## config.mk

```make
export PLATFORM = ihp-sg13g2
export DESIGN_NAME = arb_2req_flat
export DESIGN_NICKNAME = d
export VERILOG_FILES = /design/src/rtl/arb_2req_if.sv /design/src/rtl/arb_2req.sv /design/src/flat_wrapper.sv
export SDC_FILE = /design/constraint.sdc
export NUM_CORES = 1
export LEC_CHECK = 0
export BUFFER_PORTS_ARGS = -buffer_cell sg13g2_buf_1
export CAP_MARGIN = 20
export CORE_AREA = 24 24 87 90
export CTS_BUF_LIST = sg13g2_buf_4
export DETAILED_ROUTE_END_ITERATION = 6
export DIE_AREA = 0 0 111 114
export GPL_ROUTABILITY_DRIVEN = 0
export PLACE_DENSITY = 0.46
export SLEW_MARGIN = 20
export SYNTH_ARGS = -nofsm -noshare
export SYNTH_HDL_FRONTEND = slang
export SYNTH_SLANG_ARGS = --single-unit
```

## constraint.sdc

```tcl
create_clock -name clk -period 1.75 [get_ports clk]
set_input_delay 0.175 -clock clk [delete_from_list [all_inputs] [get_ports clk]]
set_output_delay 0.175 -clock clk [all_outputs]
set_load 0.005 [all_outputs]
```

## src/rtl/arb_2req_if.sv

```systemverilog
// arb_2req_if: request/grant handshake between two masters and the arbiter
interface arb_2req_if;
  logic [1:0] request;
  logic [1:0] grant;
  modport master(output request, input grant);
  modport slave(input request, output grant);
endinterface

```

## src/rtl/arb_2req.sv

```systemverilog
// arb_2req: two-requester round-robin arbiter with MAX_HOLD forced rotation under contention.
// ARB_GRANT_GAP_EN inserts one idle grant cycle on every G0<->G1 switch.
module arb_2req #(
  parameter int MAX_HOLD = 4
) (
  input logic clk,
  input logic rst,
  arb_2req_if.slave bus
);
  localparam int HW = $clog2(MAX_HOLD + 1);
`ifdef ARB_GRANT_GAP_EN
  localparam bit GAP = 1'b1;
`else
  localparam bit GAP = 1'b0;
`endif
  typedef enum logic [1:0] {IDLE, G0, G1} state_t;
  state_t state, nxt, sw;
  logic last, cur, own, oth, expired;
  logic [HW-1:0] hold_cnt;
  always_comb begin
    cur = state == G1;
    own = bus.request[cur];
    oth = bus.request[!cur];
    expired = hold_cnt == HW'(MAX_HOLD - 1);
    sw = cur ? G0 : G1;
    nxt = state;
    if (state == IDLE)
      nxt = bus.request == 2'b00 ? IDLE :
            bus.request == 2'b11 ? (last ? G0 : G1) :
            bus.request[1] ? G1 : G0;
    else if (own && !(oth && expired))
      nxt = state;
    else
      nxt = oth ? (GAP ? IDLE : sw) : IDLE;
  end
  // hold_cnt restarts on any entry into a grant state, so a gap cycle is never counted
  always_ff @(posedge clk) begin
    if (rst) begin
      state <= IDLE;
      last <= 1'b1;
      hold_cnt <= '0;
      bus.grant <= 2'b00;
    end else begin
      state <= nxt;
      bus.grant <= {nxt == G1, nxt == G0};
      if (nxt != IDLE && nxt != state) begin
        last <= nxt == G1;
        hold_cnt <= '0;
      end else if (state != IDLE && hold_cnt != HW'(MAX_HOLD))
        hold_cnt <= hold_cnt + 1'b1;
    end
  end
endmodule

```

## src/flat_wrapper.sv

```systemverilog
// flat-port wrapper written by rule: the top's interface ports become plain ports
module arb_2req_flat 
#(
  parameter int MAX_HOLD = 4
)
  (clk, rst, bus_request, bus_grant);
  arb_2req_if bus_i ();
  input logic clk;
  input logic rst;
  input wire logic [$bits(bus_i.request)-1:0] bus_request;
  output wire logic [$bits(bus_i.grant)-1:0] bus_grant;
  assign bus_i.request = bus_request;
  assign bus_grant = bus_i.grant;
  arb_2req #(.MAX_HOLD(MAX_HOLD)) u_core (.clk(clk), .rst(rst), .bus(bus_i));
endmodule
```

==> results of run 1 <==
==> registers in the layout, summed over array words and instances (netlist names) <==
register and count:
u_core.state 2, u_core.last 1, u_core.bus.grant 2, u_core.hold_cnt 3
==> Yosys cell counts, drive strengths merged <==
master / number
xnor2: 1
mux2: 2
nand2: 4
nor2: 7
o21ai: 6
nor3: 2
and2: 1
a22oi: 1
nand3: 1
dfrbpq: 8
or2: 1
nor2b: 1
a21oi: 3
a21o: 1
inv: 4
xor2: 1
nand3b: 2
tiehi: 1
nand2b: 3
==> metal layers <==
metal	vias to the layer above	global-route usage	wire (um)
Metal1	196	-	-
Metal2	132	0.03239	564
Metal3	0	0.02558	564
Metal4	0	0	0
Metal5	-	0	0
==> cell usage in the layout, fill, tap and decap left out <==
cell | Yosys | routed
dfrbpq_1 | 8 | 8
tiehi | 1 | 8
nor2_1 | 7 | 7
o21ai_1 | 6 | 6
buf_1 | 0 | 6
inv_1 | 4 | 4
nand2b_1 | 3 | 3
a21oi_1 | 3 | 3
nand2_1 | 3 | 3
buf_4 | 0 | 3
nand3b_1 | 2 | 2
nor3_1 | 2 | 2
mux2_1 | 2 | 2
a22oi_1 | 1 | 1
nor2b_1 | 1 | 1
nand2_2 | 1 | 1
and2_1 | 1 | 1
a21o_1 | 1 | 1
or2_1 | 1 | 1
nand3_1 | 1 | 1
xnor2_1 | 1 | 1
xor2_1 | 1 | 1
==> worst max-delay path by stage <==
stage | start | to | slack [ns] | cells after the start
after floorplan | u_core.hold_cnt[1] | u_core.bus.grant[1] | 0.88 | 5
after global placement | u_core.hold_cnt[0] | u_core.bus.grant[1] | 0.78 | 5
after detailed placement | u_core.state[0] | u_core.hold_cnt[2] | 0.77 | 6
after CTS | u_core.state[0] | u_core.hold_cnt[2] | 0.76 | 6
after global routing | u_core.state[0] | u_core.hold_cnt[0] | 0.66 | 6
final | u_core.hold_cnt[1] | u_core.bus.grant[1] | 0.78 | 5
==> metrics by stage <==
step / hold WS (ns) / util / power [W] / cell area (um^2) / setup slack (ns)
after CTS: 0.2057 / 0.2419 / 0.0004028 / 919.9 / 0.7577
after global routing: 0.2171 / 0.2419 / 0.0004174 / 919.9 / 0.6573
after detailed placement: 0.3405 / 0.2304 / 0.0002996 / 876.4 / 0.7735
final: 0.2019 / 0.2419 / 0.0003978 / 919.9 / 0.7757
after floorplan: 0.2309 / - / 0.0002889 / 832.8 / 0.8803
after global placement: 0.3418 / 0.2304 / 0.0002998 / 876.4 / 0.7779
==> cell families after synthesis <==
kind of cell / share of synthesized area
simple gates: 0.2436
compound gates: 0.1345
flops: 0.5012
buf+inv: 0.02784
xor+xnor: 0.03712
mux: 0.04641
other cells: 0.009281
==> area by class of cell <==
class | instances | area [um^2]
Tie cell | 8 | 58.06
Multi-Input combinational cell | 37 | 361.1
Fill cell | 283 | 2883
Inverter | 4 | 21.77
Sequential cell | 8 | 391.9
Timing Repair Buffer | 6 | 43.55
Clock buffer | 3 | 43.55
==> critical path, stage by stage (launching register included) <==
cell      delay (ns)
dfrbpq_1        0.22
nand3b_1        0.20
mux2_1          0.17
o21ai_1         0.11
nand2_2         0.08
and2_1          0.08
==> power breakdown <==
part	switching, W	internal (W)
registers	0.00000426	0.000258
clock network	0.0000381	0.0000625
logic	0.0000195	0.0000156
total	0.0000619	0.000336
==> results_dict.tcl, run 1 <==
set metrics [dict create \
    firstDrtPassIters 4 \
    syn_inst 50 \
    synth_top_cell_area_share 0.5012 \
    drc 0 \
    cts-resized-gates 0 \
    reg2reg_setup_slack_ns 0.78 \
    core-area_mm2 0.003803 \
    cts_tree "done" \
    clock-root-buffer "buf_4" \
    die_area_mm2 0.01265 \
    worst_r2r_endpoint "u_core.bus.grant[1]" \
    fin_worst_skew_ns 0.0004966 \
    grt_pass1_vias 345 \
    holdPathEnd "u_core.state[0]" \
    dp_cells 63 \
    slew-limit-headroom 0.9245 \
    rr_startpoint "u_core.hold_cnt[1]" \
    wire_per_inst_um 17.11 \
    die_w_um 111 \
    critical_path.endpoint_type "register" \
    n_antenna_cell 0 \
    drv_slew 0 \
    crit_fanout 4 \
    overflow 0 \
    fin_tns_setup_ns 0 \
    grt_max_degree 9 \
    layout_min_cycle_time_ns 0.9743 \
    clk_pin_slew_ns 0.03 \
    antenna_found_initial 0 \
    outcome "finished, final reports clean" \
    ys_seq_elements 8 \
    seq_area_frac_synth 0.5012 \
    period_share 0.5568 \
    wl_um 1129 \
    drv_fanout 0 \
    ctsHoldBuffers 0 \
    irDropWorstVdd_uv 1149 \
    die_h_um 114 \
    p_leak_nw 179.2 \
    tapCellCount 0 \
    synth_area_um2 782.0 \
    synthToLayoutAreaGrowth_pct 17.63 \
    htree_levels 1 \
    synth_area_leaders "dfrbpq_1, o21ai_1, nor2_1" \
    gr-usage-all-layers 0.01430 \
    drt.antenna.violating_nets 0 \
    worst-setup-path-type "reg -> reg" \
    viasPerCell 4.970 \
    hold_class "in -> reg" \
    reg2reg_depth 5 \
    maxCapViolCount 0 \
    final_nets 72 \
    startpoint_type "register" \
    cts_buffers 3 \
    synth_area_leader_cell "dfrbpq_1" \
    io_pins 6 \
    drive_gt1_frac 0.06061 \
    setup_violations 0 \
    cts_setup_buffers 0 \
    drt_iter0_markers 44 \
    rsz0062_at_grt "no" \
    ys_types 20 \
    syn_avg_cell_area_um2 15.64 \
    dr_total_vias 328 \
    start_util 0.2056 \
    fmax_mhz 1026 \
    synth_warnings 1 \
    hpwlAfterDp_um 921.3 \
    clockBufferDepth 2 \
    grt_pass1_wl_um 1886 \
    clock_latency_ns 0.16 \
    tightestPinTransition_ns 0.1893 \
    final_cells 66 \
    hp-start "rst" \
    cts_sinks 8 \
    power_density_mw_per_mm2 432.5 \
    row_count 16 \
    final-hold-violation-count 0 \
    holdPathStages 2 \
    port_buffers 5 \
    crit_required_ns 1.80 \
    crit_arrival_ns 1.02 \
]
No activity file was read; power rests on OpenSTA's default activity.
==> run 2, diff against run 1 <==
- ABC_AREA: not set -> 1
- PLACE_DENSITY: 0.46 -> 0.48
- clock period: 1.75 -> 1 ns (I/O delays scaled with it)
==> run 2 against run 1 <==
  * Synthesized cell count rose by 32%
  * Largest cell class is now multi-input combinational cells
  * Maximum frequency fell by 1.1%
  * First-iteration DRC count fell by 59%
  * Setup slack got worse by 0.76 ns
  * Non-clock buffer count rose by 13
  * Critical endpoint is now u_core.hold_cnt[1]
  * Sequential cell count did not move
  * Via count rose by 31%
==> results_dict.tcl, run 2 <==
set metrics [dict create \
    outcome "finished, final reports clean" \
    synthToLayoutAreaGrowth_pct 30.98 \
    ys_seq_elements 8 \
    regMostFlops "u_core.hold_cnt" \
    tapCellCount 0 \
    seq_area_frac_synth 0.4491 \
    rr_startpoint "u_core.state[0]" \
    n_antenna_cell 0 \
    path_delay_family "simple AND/OR/NAND/NOR gates" \
    layout_common_cells "buf_1, nand2_2, nand2_1, inv_1, tiehi" \
    cts_buffers 3 \
    htree_levels 1 \
    fin_hold_ws_ns 0.08646 \
    setup_violations 0 \
    final_nets 101 \
    fmax_mhz 1015 \
    crit_chain "inv_4 > nand2_2 > nand2_2 > nand2_2 > nand2_2 > nand2_2 > nand3_1 > nand2_1 > nand3_1 > nand2_2 > nand2_2 > nor2b_1" \
    firstDrtPassIters 4 \
    tightestPinTransition_ns 0.1011 \
    syn_inst 66 \
    wire_per_inst_um 14.74 \
    synth_area_um2 872.7 \
    drv_slew 0 \
    antenna_found_initial 0 \
    gr-usage-all-layers 0.01808 \
    row_count 16 \
    fillCellCount 282 \
    synth_most_common_cell "nand2_1" \
    synth_top_cell_area_share 0.4491 \
    power_density_mw_per_mm2 744.7 \
    cts_tree "done" \
    overflow 0 \
    die_area_mm2 0.01265 \
    synth_area_leaders "dfrbpq_1, nand2_1, nand2_2" \
    drive_gt1_frac 0.2632 \
    synth_area_leader_cell "dfrbpq_1" \
    fin_worst_skew_ns 0.003889 \
    reg_top3 "u_core.hold_cnt (3), u_core.bus.grant (2), u_core.state (2)" \
    slew-limit-headroom 0.9597 \
    hpwlAfterDp_um 1190 \
    maxCapViolCount 0 \
    dr_total_vias 431 \
    startpoint_type "register" \
    synth-simple-area-share 0.4241 \
    port_buffers 5 \
    final-hold-violation-count 0 \
    worst-setup-path-type "reg -> reg" \
    irDropWorstVdd_uv 4674 \
    path_buf_inv 1 \
    core-area_mm2 0.003803 \
    critical_path.endpoint_type "register" \
    synth_ff_type "dfrbpq_1" \
    start_util 0.2295 \
    p_leak_nw 166.5 \
    slowest_delay_ns 0.20 \
    wl_um 1400 \
    dpl_cell_area_mm2 0.001047 \
    fin_tns_setup_ns 0 \
    period_share 0.9852 \
    synth_comb_area_leader "simple AND/OR/NAND/NOR gates" \
    synth_mux_area_frac 0 \
    io_pins 6 \
    die_h_um 114 \
    clock-root-buffer "buf_4" \
    crit_start "u_core.state[0]" \
    synth_compound_area_frac 0.03119 \
    grt_pass1_wl_um 2469 \
    crit_fanout 4 \
    hold_class "in -> reg" \
    die_w_um 111 \
    yosys-top-cells-count "nand2_1, nor2_1, dfrbpq_1, inv_1, nand2_2" \
    dp_cells 90 \
    drt.antenna.violating_nets 0 \
    drv_fanout 0 \
    grt_max_degree 5 \
    final_cells 95 \
    drt_iter0_markers 18 \
    largest_register_ffs 3 \
    cts_sinks 8 \
    clk_pin_slew_ns 0.04 \
    ys_types 18 \
    fin_area_mm2 0.001143 \
    crit_required_ns 1.04 \
    grt_pass1_vias 467 \
    layout.cells.most_common "buf_1" \
    dp_slack_ns -0.04717 \
    hp-start "rst" \
    fin_ws_ns 0.01484 \
    drc 0 \
    crit_arrival_ns 1.03 \
    rsz0062_at_grt "yes" \
    syn_avg_cell_area_um2 13.22 \
    crit_top_cell "nand2_2" \
    clockBufferDepth 2 \
    synth_warnings 1 \
    clock_latency_ns 0.16 \
    layout_min_cycle_time_ns 0.9852 \
    cpMaxStageDelayCell "dfrbpq_2" \
    synth_xor_area_frac 0.01663 \
    viasPerCell 4.537 \
]
[run 2: cell count changes after synthesis, sizes merged, moves of 2 or more]
cell | previous run | this run
nor2b | 1 | 5
o21ai | 6 | 1
nand3 | 1 | 4
nand2b | 3 | 0
nand2 | 4 | 19
nor2 | 7 | 9
mux2 | 2 | 0
inv | 4 | 10
[run 2: cell families after synthesis]
family                    Yosys count
DFF                                 8
AOI/OAI and AO/OA                   3
xor gates and xnor gates            1
buffers and inverters              10
other                               1
and+or+nand+nor                    43
[run 2: metal layers]
layer / GRT usage / wire (um) / up-vias
Metal1: - / - / 258
Metal2: 0.04242 / 753 / 171
Metal3: 0.03126 / 643 / 2
Metal4: 0 / 2 / 0
Metal5: 0 / 0 / -
[run 2: timing repair]
item,CTS,global route
setup endpoints to repair,5,7
pin swaps,5,3
hold buffers,0,0
setup buffers,0,2
resized for setup,9,5
[run 2: power by group]
part	internal [W]	switching, W	total, W
combinational	0.0000815	0.0000957	0.000177
sequential	0.000482	0.0000127	0.000495
clock	0.000110	0.0000696	0.000179
[run 2: metrics by stage]
step | power (W) | utilization
after floorplan | 0.0006000 | -
after global placement | 0.0006575 | 0.2753
after detailed placement | 0.0006579 | 0.2753
after CTS | 0.0008497 | 0.2934
after global routing | 0.0009026 | 0.3006
final | 0.0008513 | 0.3006
[run 2: final timing paths]
path	end	slack [ns]	cells after the start
worst max-delay path	u_core.hold_cnt[1]	0.01	12
worst min register to register	u_core.last	0.30	2
worst max register to register	u_core.hold_cnt[1]	0.01	12
worst min-delay path	u_core.state[0]	0.09	2
[run 2: final cells by class]
| class | instances | area (um^2) | area share |
|---|---|---|---|
| timing repair buffer | 19 | 143.3 | 0.1254 |
| sequential | 8 | 399.2 | 0.3492 |
| tie | 8 | 58.06 | 0.05079 |
| inverter | 10 | 61.69 | 0.05397 |
| multi-input combinational | 47 | 437.3 | 0.3825 |
| clock buffer | 3 | 43.55 | 0.03810 |
==> run 3, diff against run 2 <==
- SETUP_SLACK_MARGIN: not set -> 0.5
==> run 3 against run 2 <==
  * The run now ends with negative setup slack unresolved
  * Via count is 5.8% higher
  * Count of clock-buffer cells in the layout did not move
  * Critical path depth shrank 2
  * Non-clock buffer count up 6
  * Cell count increased by 7.4%
  * Routed wire length rose by 0.79%
  * Sequential cell count did not move
  * Power up 4.0%
  * Worst hold slack lost 0.0083 ns
  * First-iteration DRC count increased by 33%
  * Largest cell class unchanged
==> results_dict.tcl, run 3 (same netlist as run 2, synthesis figures left out) <==
set metrics [dict create \
    outcome "finished, violations left" \
    violations "negative setup slack" \
    dpl_cell_area_mm2 0.001049 \
    clock_latency_ns 0.16 \
    cpMaxStageDelayCell "dfrbpq_2" \
    final_nets 107 \
    die_w_um 111 \
    slowest_delay_ns 0.20 \
    io_pins 6 \
    grt_pass1_vias 434 \
    tapCellCount 0 \
    drive_gt1_frac 0.2941 \
    ctsHoldBuffers 0 \
    start_util 0.2295 \
    rsz0062_at_grt "yes" \
    wire_per_inst_um 13.83 \
    crit_arrival_ns 1.04 \
    cts_sinks 8 \
    grt_pass1_wl_um 2311 \
    fin_area_mm2 0.001221 \
    rr_startpoint "u_core.state[1]" \
    cp.depth 10 \
    n_antenna_cell 0 \
    maxCapViolCount 0 \
    crit_end "u_core.hold_cnt[0]" \
    dp_slack_ns -0.02471 \
    die_area_mm2 0.01265 \
    power_density_mw_per_mm2 725.3 \
    startpoint_type "register" \
    reg2reg_depth 10 \
    crit_chain "buf_1 > buf_8 > nor2_2 > nand2_2 > nand3_1 > nand2_1 > nand3_1 > nand2_2 > nand2_2 > nor2b_1" \
    firstDrtPassIters 4 \
    crit_required_ns 1.04 \
    port_buffers 5 \
    worst_r2r_endpoint "u_core.hold_cnt[0]" \
    crit_fanout 4 \
    viasPerCell 4.471 \
    cts_tree "done" \
    final-hold-violation-count 0 \
    critical_path.endpoint_type "register" \
    tightestPinTransition_ns 0.1083 \
    overflow 0 \
    period_share 1.003 \
    clock-root-buffer "buf_4" \
    grt_max_degree 6 \
    setup_violations 1 \
    reg_top3 "u_core.hold_cnt (3), u_core.bus.grant (2), u_core.state (2)" \
    clockBufferDepth 2 \
    synthToLayoutAreaGrowth_pct 39.92 \
    cts_buffers 3 \
    antenna_found_initial 0 \
    fin_worst_skew_ns 0.001227 \
    layout_min_cycle_time_ns 1.003 \
    final_cells 102 \
    worst-setup-path-type "reg -> reg" \
    drv_fanout 0 \
    core-area_mm2 0.003803 \
    clk_pin_slew_ns 0.04 \
    fillCellCount 264 \
    dr_total_vias 456 \
    fin_ws_ns -0.003323 \
    hold_class "in -> reg" \
    drc 0 \
    largest_register_ffs 3 \
    drt_iter0_markers 24 \
    layout.cells.most_common "buf_1" \
    p_leak_nw 164.7 \
    gr-usage-all-layers 0.01652 \
    wl_um 1411 \
    drt.antenna.violating_nets 0 \
    crit_top_cell "nand2_2" \
    crit_start "u_core.state[1]" \
    slew-limit-headroom 0.9568 \
    htree_levels 1 \
    irDropWorstVdd_uv 1945 \
    power_w 0.0008857 \
    path_delay_family "simple AND/OR/NAND/NOR gates" \
    fmax_mhz 996.7 \
    fin_tns_setup_ns -0.003323 \
    hpwlAfterDp_um 1101 \
    layout_common_cells "buf_1, nand2_2, inv_1, tiehi, nand2_1" \
    die_h_um 114 \
    regMostFlops "u_core.hold_cnt" \
    row_count 16 \
    path_buf_inv 2 \
    dp_cells 88 \
    reg2reg_setup_slack_ns -0.003 \
    drv_slew 0 \
]
run 3: power by group:
| part | internal (W) | switching [W] | total (W) |
|---|---|---|---|
| combinational | 0.0000995 | 0.000106 | 0.000205 |
| clock | 0.000113 | 0.0000733 | 0.000186 |
| sequential | 0.000482 | 0.0000123 | 0.000494 |
run 3: area by class of cell:
type / instances / area, um^2 / share of cell area
Timing Repair Buffer: 25 / 205.0 / 0.1679
Inverter: 10 / 61.69 / 0.05052
Multi-Input combinational cell: 47 / 448.2 / 0.3670
Clock buffer: 3 / 43.55 / 0.03566
Tie cell: 8 / 58.06 / 0.04755
Clock inverter: 1 / 5.443 / 0.004458
Sequential cell: 8 / 399.2 / 0.3269
run 3: worst min-delay path by stage:
stage	from	endpoint	slack (ns)	depth (start not counted)
4_1_cts	rst	u_core.state[0]	0.08	2
6_report	rst	u_core.state[0]	0.08	2
3_5_place_dp	rst	u_core.state[0]	0.25	2
3_3_place_gp	rst	u_core.state[0]	0.25	2
5_1_grt	rst	u_core.state[0]	0.09	2
2_1_floorplan	rst	u_core.state[0]	0.16	1
run 3: timing repair:
action / 4_1_cts / 5_1_grt
endpoints found under the setup margin: 10 / 10
gates resized for setup: 6 / 8
setup buffers: 5 / 5
pin swaps: 2 / 2
run 3: metal layers:
layer | track usage | wire length [um]
Metal2 | 0.04859 | 890
Metal5 | 0 | 0
Metal4 | 0 | 18
Metal3 | 0.02131 | 501
run 3: through the flow:
step / util / hold WS, ns
floorplan: - / 0.1558
global placement: 0.2758 / 0.2546
detailed placement: 0.2758 / 0.2489
CTS: 0.3030 / 0.07842
global route: 0.3211 / 0.09288
finish: 0.3211 / 0.07818
